The PDK used here is ASAP7 with modified .lib files: the timing, capacitance and power values were changed, while the .lef, .gds and wire RC files are unchanged. All results below are for the modified .lib, and differ from what the original PDK gives.

### config.mk
export PLATFORM = asap7
export DESIGN_NAME = inst_mem_loader
export DESIGN_NICKNAME = d
export VERILOG_FILES = /design/src/rtl/inst_mem_loader.sv
export SDC_FILE = /design/constraint.sdc
export NUM_CORES = 1
export LEC_CHECK = 0
export BC_NLDM_LIB_FILES = /design/modified/asap7sc7p5t_AO_RVT_FF_nldm_211120.lib /design/modified/asap7sc7p5t_INVBUF_RVT_FF_nldm_220122.lib /design/modified/asap7sc7p5t_OA_RVT_FF_nldm_211120.lib /design/modified/asap7sc7p5t_SIMPLE_RVT_FF_nldm_211120.lib /design/modified/asap7sc7p5t_SEQ_RVT_FF_nldm_220123.lib
export BUFFER_PORTS_ARGS = -buffer_cell BUFx2_ASAP7_75t_R
export CORE_MARGIN = 1.5
export CORE_UTILIZATION = 36
export CORNER = BC
export CTS_CLUSTER_DIAMETER = 30
export DETAILED_ROUTE_END_ITERATION = 8
export PLACE_DENSITY = 0.63
export SYNTH_ARGS = -nofsm -noshare
export SYNTH_HDL_FRONTEND = slang
export SYNTH_SLANG_ARGS = --single-unit
### constraint.sdc
# times in ps, capacitances in fF
create_clock -name i_clock -period 440 [get_ports i_clock]
set_input_delay 88 -clock i_clock [delete_from_list [all_inputs] [get_ports i_clock]]
set_output_delay 88 -clock i_clock [all_outputs]
set_load 5 [all_outputs]
### src/rtl/inst_mem_loader.sv
// Boot loader: packs a little-endian byte stream into 32-bit words,
// writes them to instruction memory and holds the core in reset meanwhile.
module inst_mem_loader #(
   parameter int DEPTH      = 64,
   parameter int ADDR_WIDTH = 6
) (
   input  logic                  i_clock,
   input  logic                  i_reset_n,
   input  logic                  i_start,
   input  logic                  i_in_valid,
   input  logic [7:0]            i_in_data,
   input  logic                  i_in_last,
   output logic                  o_in_ready,
   output logic                  o_mem_we,
   output logic [ADDR_WIDTH-1:0] o_mem_addr,
   output logic [31:0]           o_mem_wdata,
   output logic                  o_core_reset,
   output logic                  o_load_done,
   output logic                  o_load_error,
   output logic [ADDR_WIDTH:0]   o_word_count
);

   typedef enum logic [1:0] {
      S_IDLE,
      S_LOAD,
      S_DONE,
      S_ERROR
   } state_t;

   localparam logic [ADDR_WIDTH:0] LP_FULL = (ADDR_WIDTH + 1)'(DEPTH);
   localparam logic [ADDR_WIDTH:0] LP_ONE  = (ADDR_WIDTH + 1)'(1);

   state_t                r_state;
   logic [1:0]            r_idx;
   logic [23:0]           r_asm;
   logic                  r_ready;
   logic                  r_mem_we;
   logic [ADDR_WIDTH-1:0] r_mem_addr;
   logic [31:0]           r_mem_wdata;
   logic                  r_core_reset;
   logic                  r_done;
   logic                  r_err;
   logic [ADDR_WIDTH:0]   r_wc;

   logic                  w_accept;

   // A byte moves only when the stream offers it and the loader is in LOAD.
   assign w_accept = i_in_valid && r_ready;

   // Loader FSM; every output is a register updated here.
   always_ff @(posedge i_clock or negedge i_reset_n) begin
      if (!i_reset_n) begin
         r_state      <= S_IDLE;
         r_idx        <= 2'd0;
         r_asm        <= 24'd0;
         r_ready      <= 1'b0;
         r_mem_we     <= 1'b0;
         r_mem_addr   <= '0;
         r_mem_wdata  <= 32'd0;
         r_core_reset <= 1'b1;
         r_done       <= 1'b0;
         r_err        <= 1'b0;
         r_wc         <= '0;
      end else begin
         r_mem_we <= 1'b0;
         unique case (r_state)
            S_IDLE, S_ERROR: begin
               if (i_start) begin
                  r_state <= S_LOAD;
                  r_ready <= 1'b1;
                  r_idx   <= 2'd0;
                  r_wc    <= '0;
                  r_done  <= 1'b0;
                  r_err   <= 1'b0;
               end
            end
            S_DONE: begin
               if (i_start) begin
                  r_state      <= S_LOAD;
                  r_ready      <= 1'b1;
                  r_idx        <= 2'd0;
                  r_wc         <= '0;
                  r_done       <= 1'b0;
                  r_err        <= 1'b0;
                  r_core_reset <= 1'b1;
               end else begin
                  // one cycle after entry, so the last write has landed
                  r_core_reset <= 1'b0;
                  r_done       <= 1'b1;
               end
            end
            S_LOAD: begin
               if (w_accept) begin
                  if (r_wc == LP_FULL) begin
                     r_state <= S_ERROR;
                     r_ready <= 1'b0;
                     r_err   <= 1'b1;
                  end else if (r_idx == 2'd3) begin
                     r_mem_we    <= 1'b1;
                     r_mem_addr  <= r_wc[ADDR_WIDTH-1:0];
                     r_mem_wdata <= {i_in_data, r_asm};
                     r_wc        <= r_wc + LP_ONE;
                     r_idx       <= 2'd0;
                     if (i_in_last) begin
                        r_state <= S_DONE;
                        r_ready <= 1'b0;
                     end
                  end else if (i_in_last) begin
                     r_state <= S_ERROR;
                     r_ready <= 1'b0;
                     r_err   <= 1'b1;
                  end else begin
                     r_asm[{r_idx, 3'b000} +: 8] <= i_in_data;
                     r_idx <= r_idx + 2'd1;
                  end
               end
            end
            default: r_state <= S_IDLE;
         endcase
      end
   end

   assign o_in_ready   = r_ready;
   assign o_mem_we     = r_mem_we;
   assign o_mem_addr   = r_mem_addr;
   assign o_mem_wdata  = r_mem_wdata;
   assign o_core_reset = r_core_reset;
   assign o_load_done  = r_done;
   assign o_load_error = r_err;
   assign o_word_count = r_wc;

endmodule

### asap7_excerpts/config.mk
# Some lines of asap7/config.mk
# A value set with ?= is a default, which the design's own settings replace.
export DONT_USE_CELLS          = *x1p*_ASAP7* *xp*_ASAP7*
export DONT_USE_CELLS          += SDF* ICG*
export IO_PLACER_H             ?= M4
export IO_PLACER_V             ?= M5
export PLACE_DENSITY ?= 0.60
export MIN_ROUTING_LAYER       ?= M2
export MIN_CLK_ROUTING_LAYER   ?= M4
export MAX_ROUTING_LAYER       ?= M7
### asap7_excerpts/tech.lef
# Some lines of asap7/lef/asap7_tech_1x_201209.lef
LAYER M1
  TYPE ROUTING ;
  DIRECTION VERTICAL ;
  PITCH 0.036 ;
  WIDTH 0.018 ;
END M1
LAYER M2
  TYPE ROUTING ;
  DIRECTION HORIZONTAL ;
  WIDTH 0.018 ;
  PITCH 0.045 0.036 ;
END M2
LAYER M3
  TYPE ROUTING ;
  DIRECTION VERTICAL ;
  PITCH 0.036 ;
  WIDTH 0.018 ;
END M3
LAYER M4
  TYPE ROUTING ;
  DIRECTION HORIZONTAL ;
  PITCH 0.048 ;
  WIDTH 0.024 ;
END M4
LAYER M5
  TYPE ROUTING ;
  DIRECTION VERTICAL ;
  PITCH 0.048 ;
  WIDTH 0.024 ;
END M5
LAYER M6
  TYPE ROUTING ;
  DIRECTION HORIZONTAL ;
  PITCH 0.064 ;
  WIDTH 0.032 ;
END M6
LAYER M7
  TYPE ROUTING ;
  DIRECTION VERTICAL ;
  PITCH 0.064 ;
  WIDTH 0.032 ;
  TYPE ROUTING ;
  DIRECTION VERTICAL ;
END M7
# Some lines of asap7/lef/asap7sc7p5t_28_R_1x_220121a.lef
SITE asap7sc7p5t
  CLASS CORE ;
  SIZE 0.054 BY 0.270 ;
END asap7sc7p5t
### asap7_excerpts/setRC.tcl
# Some lines of asap7/setRC.tcl
# kohm/um and fF/um, for estimates until the routed wires are extracted.
set_layer_rc -layer M2 -resistance 4.62311E-02 -capacitance 1.84542E-01
set_layer_rc -layer M3 -resistance 3.63251E-02 -capacitance 1.53955E-01
set_layer_rc -layer M4 -resistance 2.03083E-02 -capacitance 1.89434E-01
set_layer_rc -layer M5 -resistance 1.93005E-02 -capacitance 1.71593E-01
set_layer_rc -layer M6 -resistance 1.18619E-02 -capacitance 1.76146E-01
set_layer_rc -layer M7 -resistance 1.25311E-02 -capacitance 1.47030E-01
set_wire_rc -signal -resistance 3.23151E-02 -capacitance 1.73323E-01
set_wire_rc -clock -resistance 5.13971E-02 -capacitance 1.44549E-01
### asap7_excerpts/modified/cells.lib
/* modified .lib: these are not the original PDK's values */
/* An excerpt, not the whole library; the values are the modified ones that the flow read. Cells:
   for some kinds of gate, the type with the most total area after synthesis. Some cells of the
   worst setup path after synthesis are included. Some of that path's arcs have their delay table,
   with only the index points near the path's slews and loads. Where several tables fit an arc's
   edges, the slowest sets its delay; tables that set no delay on this path are left out. The other
   tables are samples, cut to their first index points. All files have the units and conditions of
   the first. Everything else is left out. */
/* /design/modified/asap7sc7p5t_AO_RVT_FF_nldm_211120.lib (modified) */
library (asap7sc7p5t_AO_RVT_FF_nldm_211120) {
  delay_model : table_lookup;
  capacitive_load_unit (1,ff);
  leakage_power_unit : "1pW";
  time_unit : "1ps";
  voltage_unit : "1V";
  input_threshold_pct_fall : 50;
  input_threshold_pct_rise : 50;
  nom_voltage : 0.77;
  output_threshold_pct_fall : 50;
  output_threshold_pct_rise : 50;
  slew_lower_threshold_pct_fall : 10;
  slew_lower_threshold_pct_rise : 10;
  slew_upper_threshold_pct_fall : 90;
  slew_upper_threshold_pct_rise : 90;
  lu_table_template (delay_template_7x7_x1) {
    variable_1 : input_net_transition;
    variable_2 : total_output_net_capacitance;
  }
  cell (AO21x2_ASAP7_75t_R) {
    area : 0.10206;
    leakage_power () {
      value : 82.5468;
    }
    pin (Y) {
      direction : output;
      function : "(A1 * A2) + (B)";
      timing () {
        related_pin : "A1";
        timing_sense : positive_unate;
        timing_type : combinational;
        cell_rise (delay_template_7x7_x1) {
          index_1 ("5, 10, 20");
          index_2 ("1.44, 2.88");
          values ( \
            "18.5762, 21.7148", \
            "19.7251, 22.863", \
            "21.8879, 25.0197" \
          );
        }
      }
    }
    pin (A1) {
      direction : input;
      capacitance : 0.508101;
      rise_capacitance : 0.508101;
      fall_capacitance : 0.502584;
    }
    pin (A2) {
      direction : input;
      capacitance : 0.521158;
      rise_capacitance : 0.521095;
      fall_capacitance : 0.521158;
    }
    pin (B) {
      direction : input;
      capacitance : 0.521365;
      rise_capacitance : 0.515465;
      fall_capacitance : 0.521365;
    }
  }
}
/* /design/modified/asap7sc7p5t_INVBUF_RVT_FF_nldm_220122.lib (modified) */
library (asap7sc7p5t_INVBUF_RVT_FF_nldm_211120) {
  lu_table_template (delay_template_7x7_x1) {
    variable_1 : input_net_transition;
    variable_2 : total_output_net_capacitance;
  }
  cell (BUFx12f_ASAP7_75t_R) {
    area : 0.26244;
    leakage_power () {
      value : 469.674;
    }
    pin (Y) {
      direction : output;
      function : "A";
    }
    pin (A) {
      direction : input;
      capacitance : 2.02936;
      rise_capacitance : 2.02936;
      fall_capacitance : 2.02559;
    }
  }
  cell (BUFx3_ASAP7_75t_R) {
    area : 0.08748;
    pin (Y) {
      direction : output;
      function : "A";
      timing () {
        related_pin : "A";
        timing_sense : positive_unate;
        timing_type : combinational;
        cell_fall (delay_template_7x7_x1) {
          index_1 ("10, 20, 40");
          index_2 ("2.88, 5.76, 11.52, 23.04");
          values ( \
            "20.7911, 24.449, 30.9285, 43.1999", \
            "24.9498, 28.6146, 35.1113, 47.3729", \
            "31.3112, 35.1386, 41.7632, 54.0829" \
          );
        }
      }
    }
    pin (A) {
      direction : input;
      capacitance : 0.54094;
      rise_capacitance : 0.540825;
      fall_capacitance : 0.54094;
    }
  }
  cell (INVx1_ASAP7_75t_R) {
    area : 0.04374;
    leakage_power () {
      value : 16.9604;
    }
    pin (Y) {
      direction : output;
      function : "!A";
      timing () {
        related_pin : "A";
        timing_sense : negative_unate;
        timing_type : combinational;
        cell_fall (delay_template_7x7_x1) {
          index_1 ("5, 10");
          index_2 ("0.72, 1.44");
          values ( \
            "5.91389, 8.03728", \
            "7.44714, 10.0003" \
          );
        }
      }
    }
    pin (A) {
      direction : input;
      capacitance : 0.594833;
      rise_capacitance : 0.5948;
      fall_capacitance : 0.594833;
    }
  }
}
/* /design/modified/asap7sc7p5t_OA_RVT_FF_nldm_211120.lib (modified) */
library (asap7sc7p5t_OA_RVT_FF_nldm_211120) {
  lu_table_template (delay_template_7x7_x1) {
    variable_1 : input_net_transition;
    variable_2 : total_output_net_capacitance;
  }
  power_lut_template (power_template_7x7_x1) {
    variable_1 : input_transition_time;
    variable_2 : total_output_net_capacitance;
  }
  cell (OA21x2_ASAP7_75t_R) {
    area : 0.10206;
    leakage_power () {
      value : 59.1965;
    }
    pin (Y) {
      direction : output;
      function : "(A1 * B) + (A2 * B)";
      timing () {
        related_pin : "B";
        timing_sense : positive_unate;
        timing_type : combinational;
        when : "(A1 * !A2)";
        cell_rise (delay_template_7x7_x1) {
          index_1 ("10, 20");
          index_2 ("1.44, 2.88");
          values ( \
            "21.5948, 24.8069", \
            "23.8538, 27.0614" \
          );
        }
      }
      internal_power () {
        related_pin : "B";
        when : "(!A1 * A2)";
        rise_power (power_template_7x7_x1) {
          index_1 ("5, 10");
          index_2 ("1.44, 2.88");
          values ( \
            "0.194568, 0.203572", \
            "0.189281, 0.197688" \
          );
        }
      }
    }
    pin (A1) {
      direction : input;
      capacitance : 0.43285;
      rise_capacitance : 0.427084;
      fall_capacitance : 0.43285;
    }
    pin (A2) {
      direction : input;
      capacitance : 0.453943;
      rise_capacitance : 0.453943;
      fall_capacitance : 0.453895;
    }
    pin (B) {
      direction : input;
      capacitance : 0.445425;
      rise_capacitance : 0.445425;
      fall_capacitance : 0.440476;
    }
  }
}
/* /design/modified/asap7sc7p5t_SIMPLE_RVT_FF_nldm_211120.lib (modified) */
library (asap7sc7p5t_SIMPLE_RVT_FF_nldm_250407) {
  lu_table_template (delay_template_7x7) {
    variable_1 : input_net_transition;
    variable_2 : total_output_net_capacitance;
  }
  power_lut_template (power_template_7x7) {
    variable_1 : input_transition_time;
    variable_2 : total_output_net_capacitance;
  }
  cell (AND2x2_ASAP7_75t_R) {
    area : 0.08748;
    cell_leakage_power : 45.6947;
    leakage_power () {
      value : 45.6947;
    }
    pin (Y) {
      direction : output;
      function : "(A * B)";
      timing () {
        related_pin : "A";
        timing_sense : positive_unate;
        timing_type : combinational;
        cell_rise (delay_template_7x7) {
          index_1 ("5, 10, 20");
          index_2 ("1.44, 2.88, 5.76");
          values ( \
            "24.1887, 28.3305, 35.4752", \
            "25.8032, 29.9411, 37.0763", \
            "28.6846, 32.8444, 40.0008" \
          );
        }
      }
    }
    pin (A) {
      direction : input;
      capacitance : 0.458077;
      rise_capacitance : 0.458077;
      fall_capacitance : 0.448931;
    }
    pin (B) {
      direction : input;
      capacitance : 0.467379;
      rise_capacitance : 0.466673;
      fall_capacitance : 0.467379;
    }
  }
  cell (NAND2x1_ASAP7_75t_R) {
    area : 0.08748;
    cell_leakage_power : 52.5764;
    leakage_power () {
      value : 52.5764;
    }
    pin (Y) {
      direction : output;
      function : "(!A) + (!B)";
      timing () {
        related_pin : "B";
        timing_sense : negative_unate;
        timing_type : combinational;
        cell_rise (delay_template_7x7) {
          index_1 ("5, 10, 20, 40");
          index_2 ("0.72, 1.44, 2.88");
          values ( \
            "8.47227, 11.3044, 16.697", \
            "10.6133, 13.4863, 18.8907", \
            "13.6628, 17.4624, 23.4801", \
            "18.1284, 23.1064, 31.0065" \
          );
        }
      }
      internal_power () {
        related_pin : "B";
        rise_power (power_template_7x7) {
          index_1 ("5, 10, 20");
          index_2 ("0.72, 1.44");
          values ( \
            "0.214963, 0.235024", \
            "0.196059, 0.213464", \
            "0.189376, 0.199788" \
          );
        }
      }
    }
    pin (A) {
      direction : input;
      capacitance : 0.884764;
      rise_capacitance : 0.884764;
      fall_capacitance : 0.857154;
    }
    pin (B) {
      direction : input;
      capacitance : 0.886051;
      rise_capacitance : 0.884731;
      fall_capacitance : 0.886051;
    }
  }
  cell (NOR2x1_ASAP7_75t_R) {
    area : 0.08748;
    cell_leakage_power : 26.1476;
    leakage_power () {
      value : 26.1476;
    }
    pin (Y) {
      direction : output;
      function : "(!A * !B)";
      timing () {
        related_pin : "A";
        timing_sense : negative_unate;
        timing_type : combinational;
        cell_rise (delay_template_7x7) {
          index_1 ("5, 10, 20");
          index_2 ("0.72, 1.44, 2.88");
          values ( \
            "10.2966, 13.1634, 18.7704", \
            "12.1461, 15.1044, 20.7394", \
            "14.5289, 18.0559, 24.3174" \
          );
        }
      }
    }
    pin (A) {
      direction : input;
      capacitance : 0.773502;
      rise_capacitance : 0.747452;
      fall_capacitance : 0.773502;
    }
    pin (B) {
      direction : input;
      capacitance : 0.783975;
      rise_capacitance : 0.783975;
      fall_capacitance : 0.782583;
    }
  }
  cell (OR4x1_ASAP7_75t_R) {
    area : 0.10206;
    pin (Y) {
      direction : output;
      function : "(A) + (B) + (C) + (D)";
      timing () {
        related_pin : "D";
        timing_sense : positive_unate;
        timing_type : combinational;
        cell_fall (delay_template_7x7) {
          index_1 ("5, 10, 20");
          index_2 ("1.44, 2.88, 5.76");
          values ( \
            "39.13, 45.6257, 56.5603", \
            "40.2242, 46.713, 57.6466", \
            "42.3137, 48.8022, 59.7159" \
          );
        }
      }
    }
    pin (A) {
      direction : input;
      capacitance : 0.486128;
      rise_capacitance : 0.486128;
      fall_capacitance : 0.484981;
    }
    pin (B) {
      direction : input;
      capacitance : 0.454097;
      rise_capacitance : 0.445587;
      fall_capacitance : 0.454097;
    }
    pin (C) {
      direction : input;
      capacitance : 0.453127;
      rise_capacitance : 0.443753;
      fall_capacitance : 0.453127;
    }
    pin (D) {
      direction : input;
      capacitance : 0.466528;
      rise_capacitance : 0.456336;
      fall_capacitance : 0.466528;
    }
  }
  cell (OR5x1_ASAP7_75t_R) {
    area : 0.11664;
    cell_leakage_power : 27.8308;
    leakage_power () {
      value : 27.8308;
    }
    pin (Y) {
      direction : output;
      function : "(A) + (B) + (C) + (D) + (E)";
    }
    pin (A) {
      direction : input;
      capacitance : 0.419832;
      rise_capacitance : 0.419832;
      fall_capacitance : 0.418423;
    }
    pin (B) {
      direction : input;
      capacitance : 0.386634;
      rise_capacitance : 0.378202;
      fall_capacitance : 0.386634;
    }
    pin (C) {
      direction : input;
      capacitance : 0.385151;
      rise_capacitance : 0.37631;
      fall_capacitance : 0.385151;
    }
    pin (D) {
      direction : input;
      capacitance : 0.385451;
      rise_capacitance : 0.375924;
      fall_capacitance : 0.385451;
    }
    pin (E) {
      direction : input;
      capacitance : 0.41562;
      rise_capacitance : 0.405486;
      fall_capacitance : 0.41562;
    }
  }
  cell (TIEHIx1_ASAP7_75t_R) {
    area : 0.04374;
    cell_leakage_power : 0.389181;
    leakage_power () {
      value : 0.389181;
    }
    pin (H) {
      direction : output;
      function : "1";
    }
  }
}
/* /design/modified/asap7sc7p5t_SEQ_RVT_FF_nldm_220123.lib (modified) */
library (asap7sc7p5t_SEQ_RVT_FF_nldm_220123) {
  lu_table_template (delay_template_7x7) {
    variable_1 : input_net_transition;
    variable_2 : total_output_net_capacitance;
  }
  power_lut_template (passive_power_template_7x1) {
    variable_1 : input_transition_time;
  }
  cell (DFFASRHQNx1_ASAP7_75t_R) {
    area : 0.37908;
    leakage_power () {
      value : 85.802;
    }
    pin (QN) {
      direction : output;
      function : "IQN";
      timing () {
        related_pin : "CLK";
        timing_sense : non_unate;
        timing_type : rising_edge;
        cell_rise (delay_template_7x7) {
          index_1 ("5, 10");
          index_2 ("0.72, 1.44, 2.88");
          values ( \
            "34.7273, 38.0473, 43.5271", \
            "36.1515, 39.4809, 44.9634" \
          );
        }
      }
    }
    pin (CLK) {
      direction : input;
      capacitance : 0.488057;
      rise_capacitance : 0.488057;
      fall_capacitance : 0.487869;
      internal_power () {
        when : "(!D * !RESETN * !SETN * !QN)";
        rise_power (passive_power_template_7x1) {
          index_1 ("5, 10");
          values ( \
            "0.210735, 0.207686" \
          );
        }
      }
    }
    pin (D) {
      direction : input;
      capacitance : 0.604726;
      rise_capacitance : 0.604726;
      fall_capacitance : 0.601896;
    }
    pin (RESETN) {
      direction : input;
      capacitance : 0.778822;
      rise_capacitance : 0.778822;
      fall_capacitance : 0.776294;
    }
    pin (SETN) {
      direction : input;
      capacitance : 1.12953;
      rise_capacitance : 1.12725;
      fall_capacitance : 1.12953;
    }
    ff (IQN,IQNN) {
      clear : "!SETN";
      clocked_on : "CLK";
      next_state : "!D";
      preset : "!RESETN";
    }
  }
}
(results with the modified .lib)
---- Use of the excerpt's cells after synthesis ----
instances and area
  library cell      count  total area (sq um)
  DFFASRHQNx1       78     29.568
  OA21x2            56     5.715
  NAND2x1           56     4.899
  INVx1             57     2.493
  AND2x2            15     1.312
  AO21x2            8      0.816
  BUFx12f           3      0.787
  BUFx3             8      0.700
  OR5x1             4      0.467
  NOR2x1            5      0.437
  OR4x1             3      0.306
  TIEHIx1           1      0.044
  other types (18)  45     4.811
  all cells         339    52.357

---- Cell delays on the worst setup path before layout ----
No wires, ideal clock.
launch
  kind .................................... input port to flip-flop
  input arrival ........................... 88.0 ps
arcs
  library cell  pins  edge in and out  input slew (ps)  fanout  load (fF)  cell delay (ps)
  INVx1         A->Y  rise->fall       0.0              1       0.47       3.8
  OR4x1         D->Y  fall->fall       3.6              7       3.36       47.1
  OR5x1         E->Y  fall->fall       31.8             1       0.54       47.5
  BUFx3         A->Y  fall->fall       14.4             8       6.71       27.4
  BUFx3         A->Y  fall->fall       19.4             10      5.40       27.9
  NAND2x1       B->Y  fall->rise       16.8             1       0.45       11.4
  OA21x2        B->Y  rise->rise       15.2             1       0.60       20.9
at the end point
  data arrival time ....................... 274.0 ps
  data required time ...................... 426.1 ps
  setup slack ............................. 152.1 ps

(results with the modified .lib)
==> qor.yml <==
leakagePower_uw: 0.0168
cts_tree: "built"
final.setup.tns_ps: 0
cp-start-kind: "register"
routedLengthm2_um: 383
grt_pass1_vias: 3018
post_drt_via_cell_ratio: 5.98
top_layer_used: "M5"
rsz0062_at_grt: "false"
final_area_um2: 62.2
ys_warn_count: 1
cpMaxStageDelayCell: "AND5x2"
regArea_um2: 29.6
port_buffers: 62
h-tree-depth: 3
synthCells: 339
wl_m3_um: 456
max_cap_violations: 0
start_util_pct: 36.6
yosysSeqAreaShare_pct: 56.5
track_usage_pct: 5.36
antenna_cells: 0
holdBufCountCts: 0
synth_flop_cell: "DFFASRHQNx1"
m4_length_um: 75
fillCellCount: 779
route.detailed.drc: 0
internal_power_uw: 517
grt_overflow: 0
cts_setup_buffers: 0
critPathMaxStageDelay_ps: 59
cts_root_buf: "BUFx4"
setup_viol: 0
path_buf_inv: 1
yosysUniqueCellTypes: 30
cts_made_buffers: 9
arrival_ps: 397
hp-class: "register to register"
ff2ff_path_depth: 6
globalplace.congestion: 0.522
synthesis.area_um2: 52.4
core_area_um2: 143
cp_cell_sequence: "AND3x1 > AND5x2 > OR3x1 > INVx5 > AND2x2 > AO21x2"
clk_latency_ps: 62
pin_count: 63
synth-seq-cells: 78
async_reset_ff_share_pct: 100
power.share.clock_pct: 14.4
swShare_pct: 44.3
ir_drop_v: 0.00209
period_minus_slack_ps: 338
die_area_um2: 227
cts_resized: 0
syn2layout_area_growth_pct: 18.8
final_max_slew_viol_count: 0
cp.depth: 6
die_y_um: 15.1
clockBufferDepth: 2
grt_max_degree: 72
crit_path_end_kind: "register"
wire_per_inst_um: 1.72
period_share_pct: 76.9
critPathKind: "register to register"
postSynthAreaPerCell_um2: 0.154
power.density_nw_per_um2: 14900
multi_input_area_um2: 18.0
hold_viol: 0
path_delay_family: "simple AND/OR/NAND/NOR gates"
vias: 3361
ant_nets: 0
switchingPower_uw: 412
hold_path_depth: 1
grt_pass1_wl_um: 1550
rows: 44
status: "finished clean"
combPwrFrac_pct: 49.6
worstPathMaxFanout: 71
dp_hpwl_um: 699
clk_pin_slew_ps: 22
relSlewSlack_pct: 45.0
first_pass_iters: 2
critPathRequiredTime_ps: 499
cts.sinks: 78
sequentialPowerShare_pct: 36.0
finish.net_count: 485
worst_pin_slew_ps: 176
placed_cell_area_um2: 60.9
final_cell_mix: "DFFASRHQNx1, TIEHIx1, BUFx2"
clock.fmax_mhz: 2960
drt-total-wl_um: 969
dieWidth_um: 15.1
drive_gt1_share_pct: 34.2
skew_ps: 3.34
drt_iter0_drc: 41
-- kinds of logic after synthesis --
family	count (synthesis)	share of synthesized area [%]
AND/OR/NAND/NOR	100	17.6
flip-flops	78	56.5
other	1	0.0835
AO/OA/AOI/OAI	83	16.7
buffers and inverters	77	9.13
-- worst register-to-register path, stage by stage (launching register included) --
cell	delay (ps)
DFFASRHQNx1	52
AND3x1	45
AND5x2	59
OR3x1	32
INVx5	33
AND2x2	90
AO21x2	24
-- state kept, by name, summed over array words and instances, names as in the netlist --
register	count
o_load_done	1
o_in_ready	1
o_mem_we	1
o_core_reset	1
r_asm	24
o_mem_wdata	32
o_mem_addr	6
o_word_count	7
o_load_error	1
r_state	2
r_idx	2
-- stage by stage --
| step | instances | util (%) | hold WS (ps) | worst slack [ps] | total power, uW |
|---|---|---|---|---|---|
| 2_1_floorplan | 416 | - | 35.0 | 152 | 703 |
| 3_3_place_gp | 549 | 42.5 | 36.8 | 109 | 802 |
| 3_5_place_dp | 549 | 42.5 | 36.5 | 105 | 804 |
| 4_1_cts | 562 | 43.5 | 37.4 | 128 | 939 |
| 5_1_grt | 562 | 43.5 | 38.9 | 90.8 | 972 |
| 6_report | 562 | 43.5 | 37.4 | 102 | 929 |
-- synthesized netlist by cell type (4+ instances only) --
cell         count  share of area (%)
NAND2x1         56                9.4
BUFx2            6               0.84
DFFASRHQNx1     78                 56
OR5x1            4               0.89
AND2x2          15                2.5
AND3x1           6                1.0
AO21x2           8                1.6
BUFx3            8                1.3
INVx1           57                4.8
AO21x1           7                1.2
NOR2x1           5               0.84
OR3x1            4               0.67
OA21x2          56                 11
OAI21x1          4               0.89
-- metal layers --
layer  vias to the layer above  global-route usage (%)
M7                           -                       0
M6                           0                       0
M5                           0                    2.60
M4                          55                    1.98
M3                         179                    9.91
M2                        1871                    12.0
M1                        1256                       -
-- final cells by class --
class | instances | area share, %
clock buffers | 11 | 1.95
clock inverters | 2 | 0.234
inverters | 58 | 4.17
multi-input cells | 183 | 28.9
flip-flops and latches | 78 | 47.5
well taps | 88 | 4.12
tie cells | 78 | 5.48
repair buffers | 64 | 7.64
-- power groups by stage --
stage / logic, uW / registers [uW] / clock network, uW
3_3_place_gp: 463 / 339 / 0
5_1_grt: 487 / 341 / 144
3_5_place_dp: 465 / 340 / 0
2_1_floorplan: 375 / 329 / 0
4_1_cts: 467 / 335 / 136
6_report: 461 / 334 / 134
-- worst paths after layout --
path,startpoint,endpoint,slack (ps)
worst max-delay path,o_word_count[0]$_DFFE_PN0P_,o_mem_wdata[27]$_DFFE_PN0P_,102
worst min-delay path,o_load_done$_DFFE_PN0P_,o_load_done$_DFFE_PN0P_,37
worst max register to register,o_word_count[0]$_DFFE_PN0P_,o_mem_wdata[27]$_DFFE_PN0P_,102
worst min register to register,o_load_done$_DFFE_PN0P_,o_load_done$_DFFE_PN0P_,37
max in group asynchronous,i_reset_n,o_mem_wdata[13]$_DFFE_PN0P_,273
min in group asynchronous,i_reset_n,o_mem_addr[3]$_DFFE_PN0P_,63
Power figures use the tool's default switching activity.
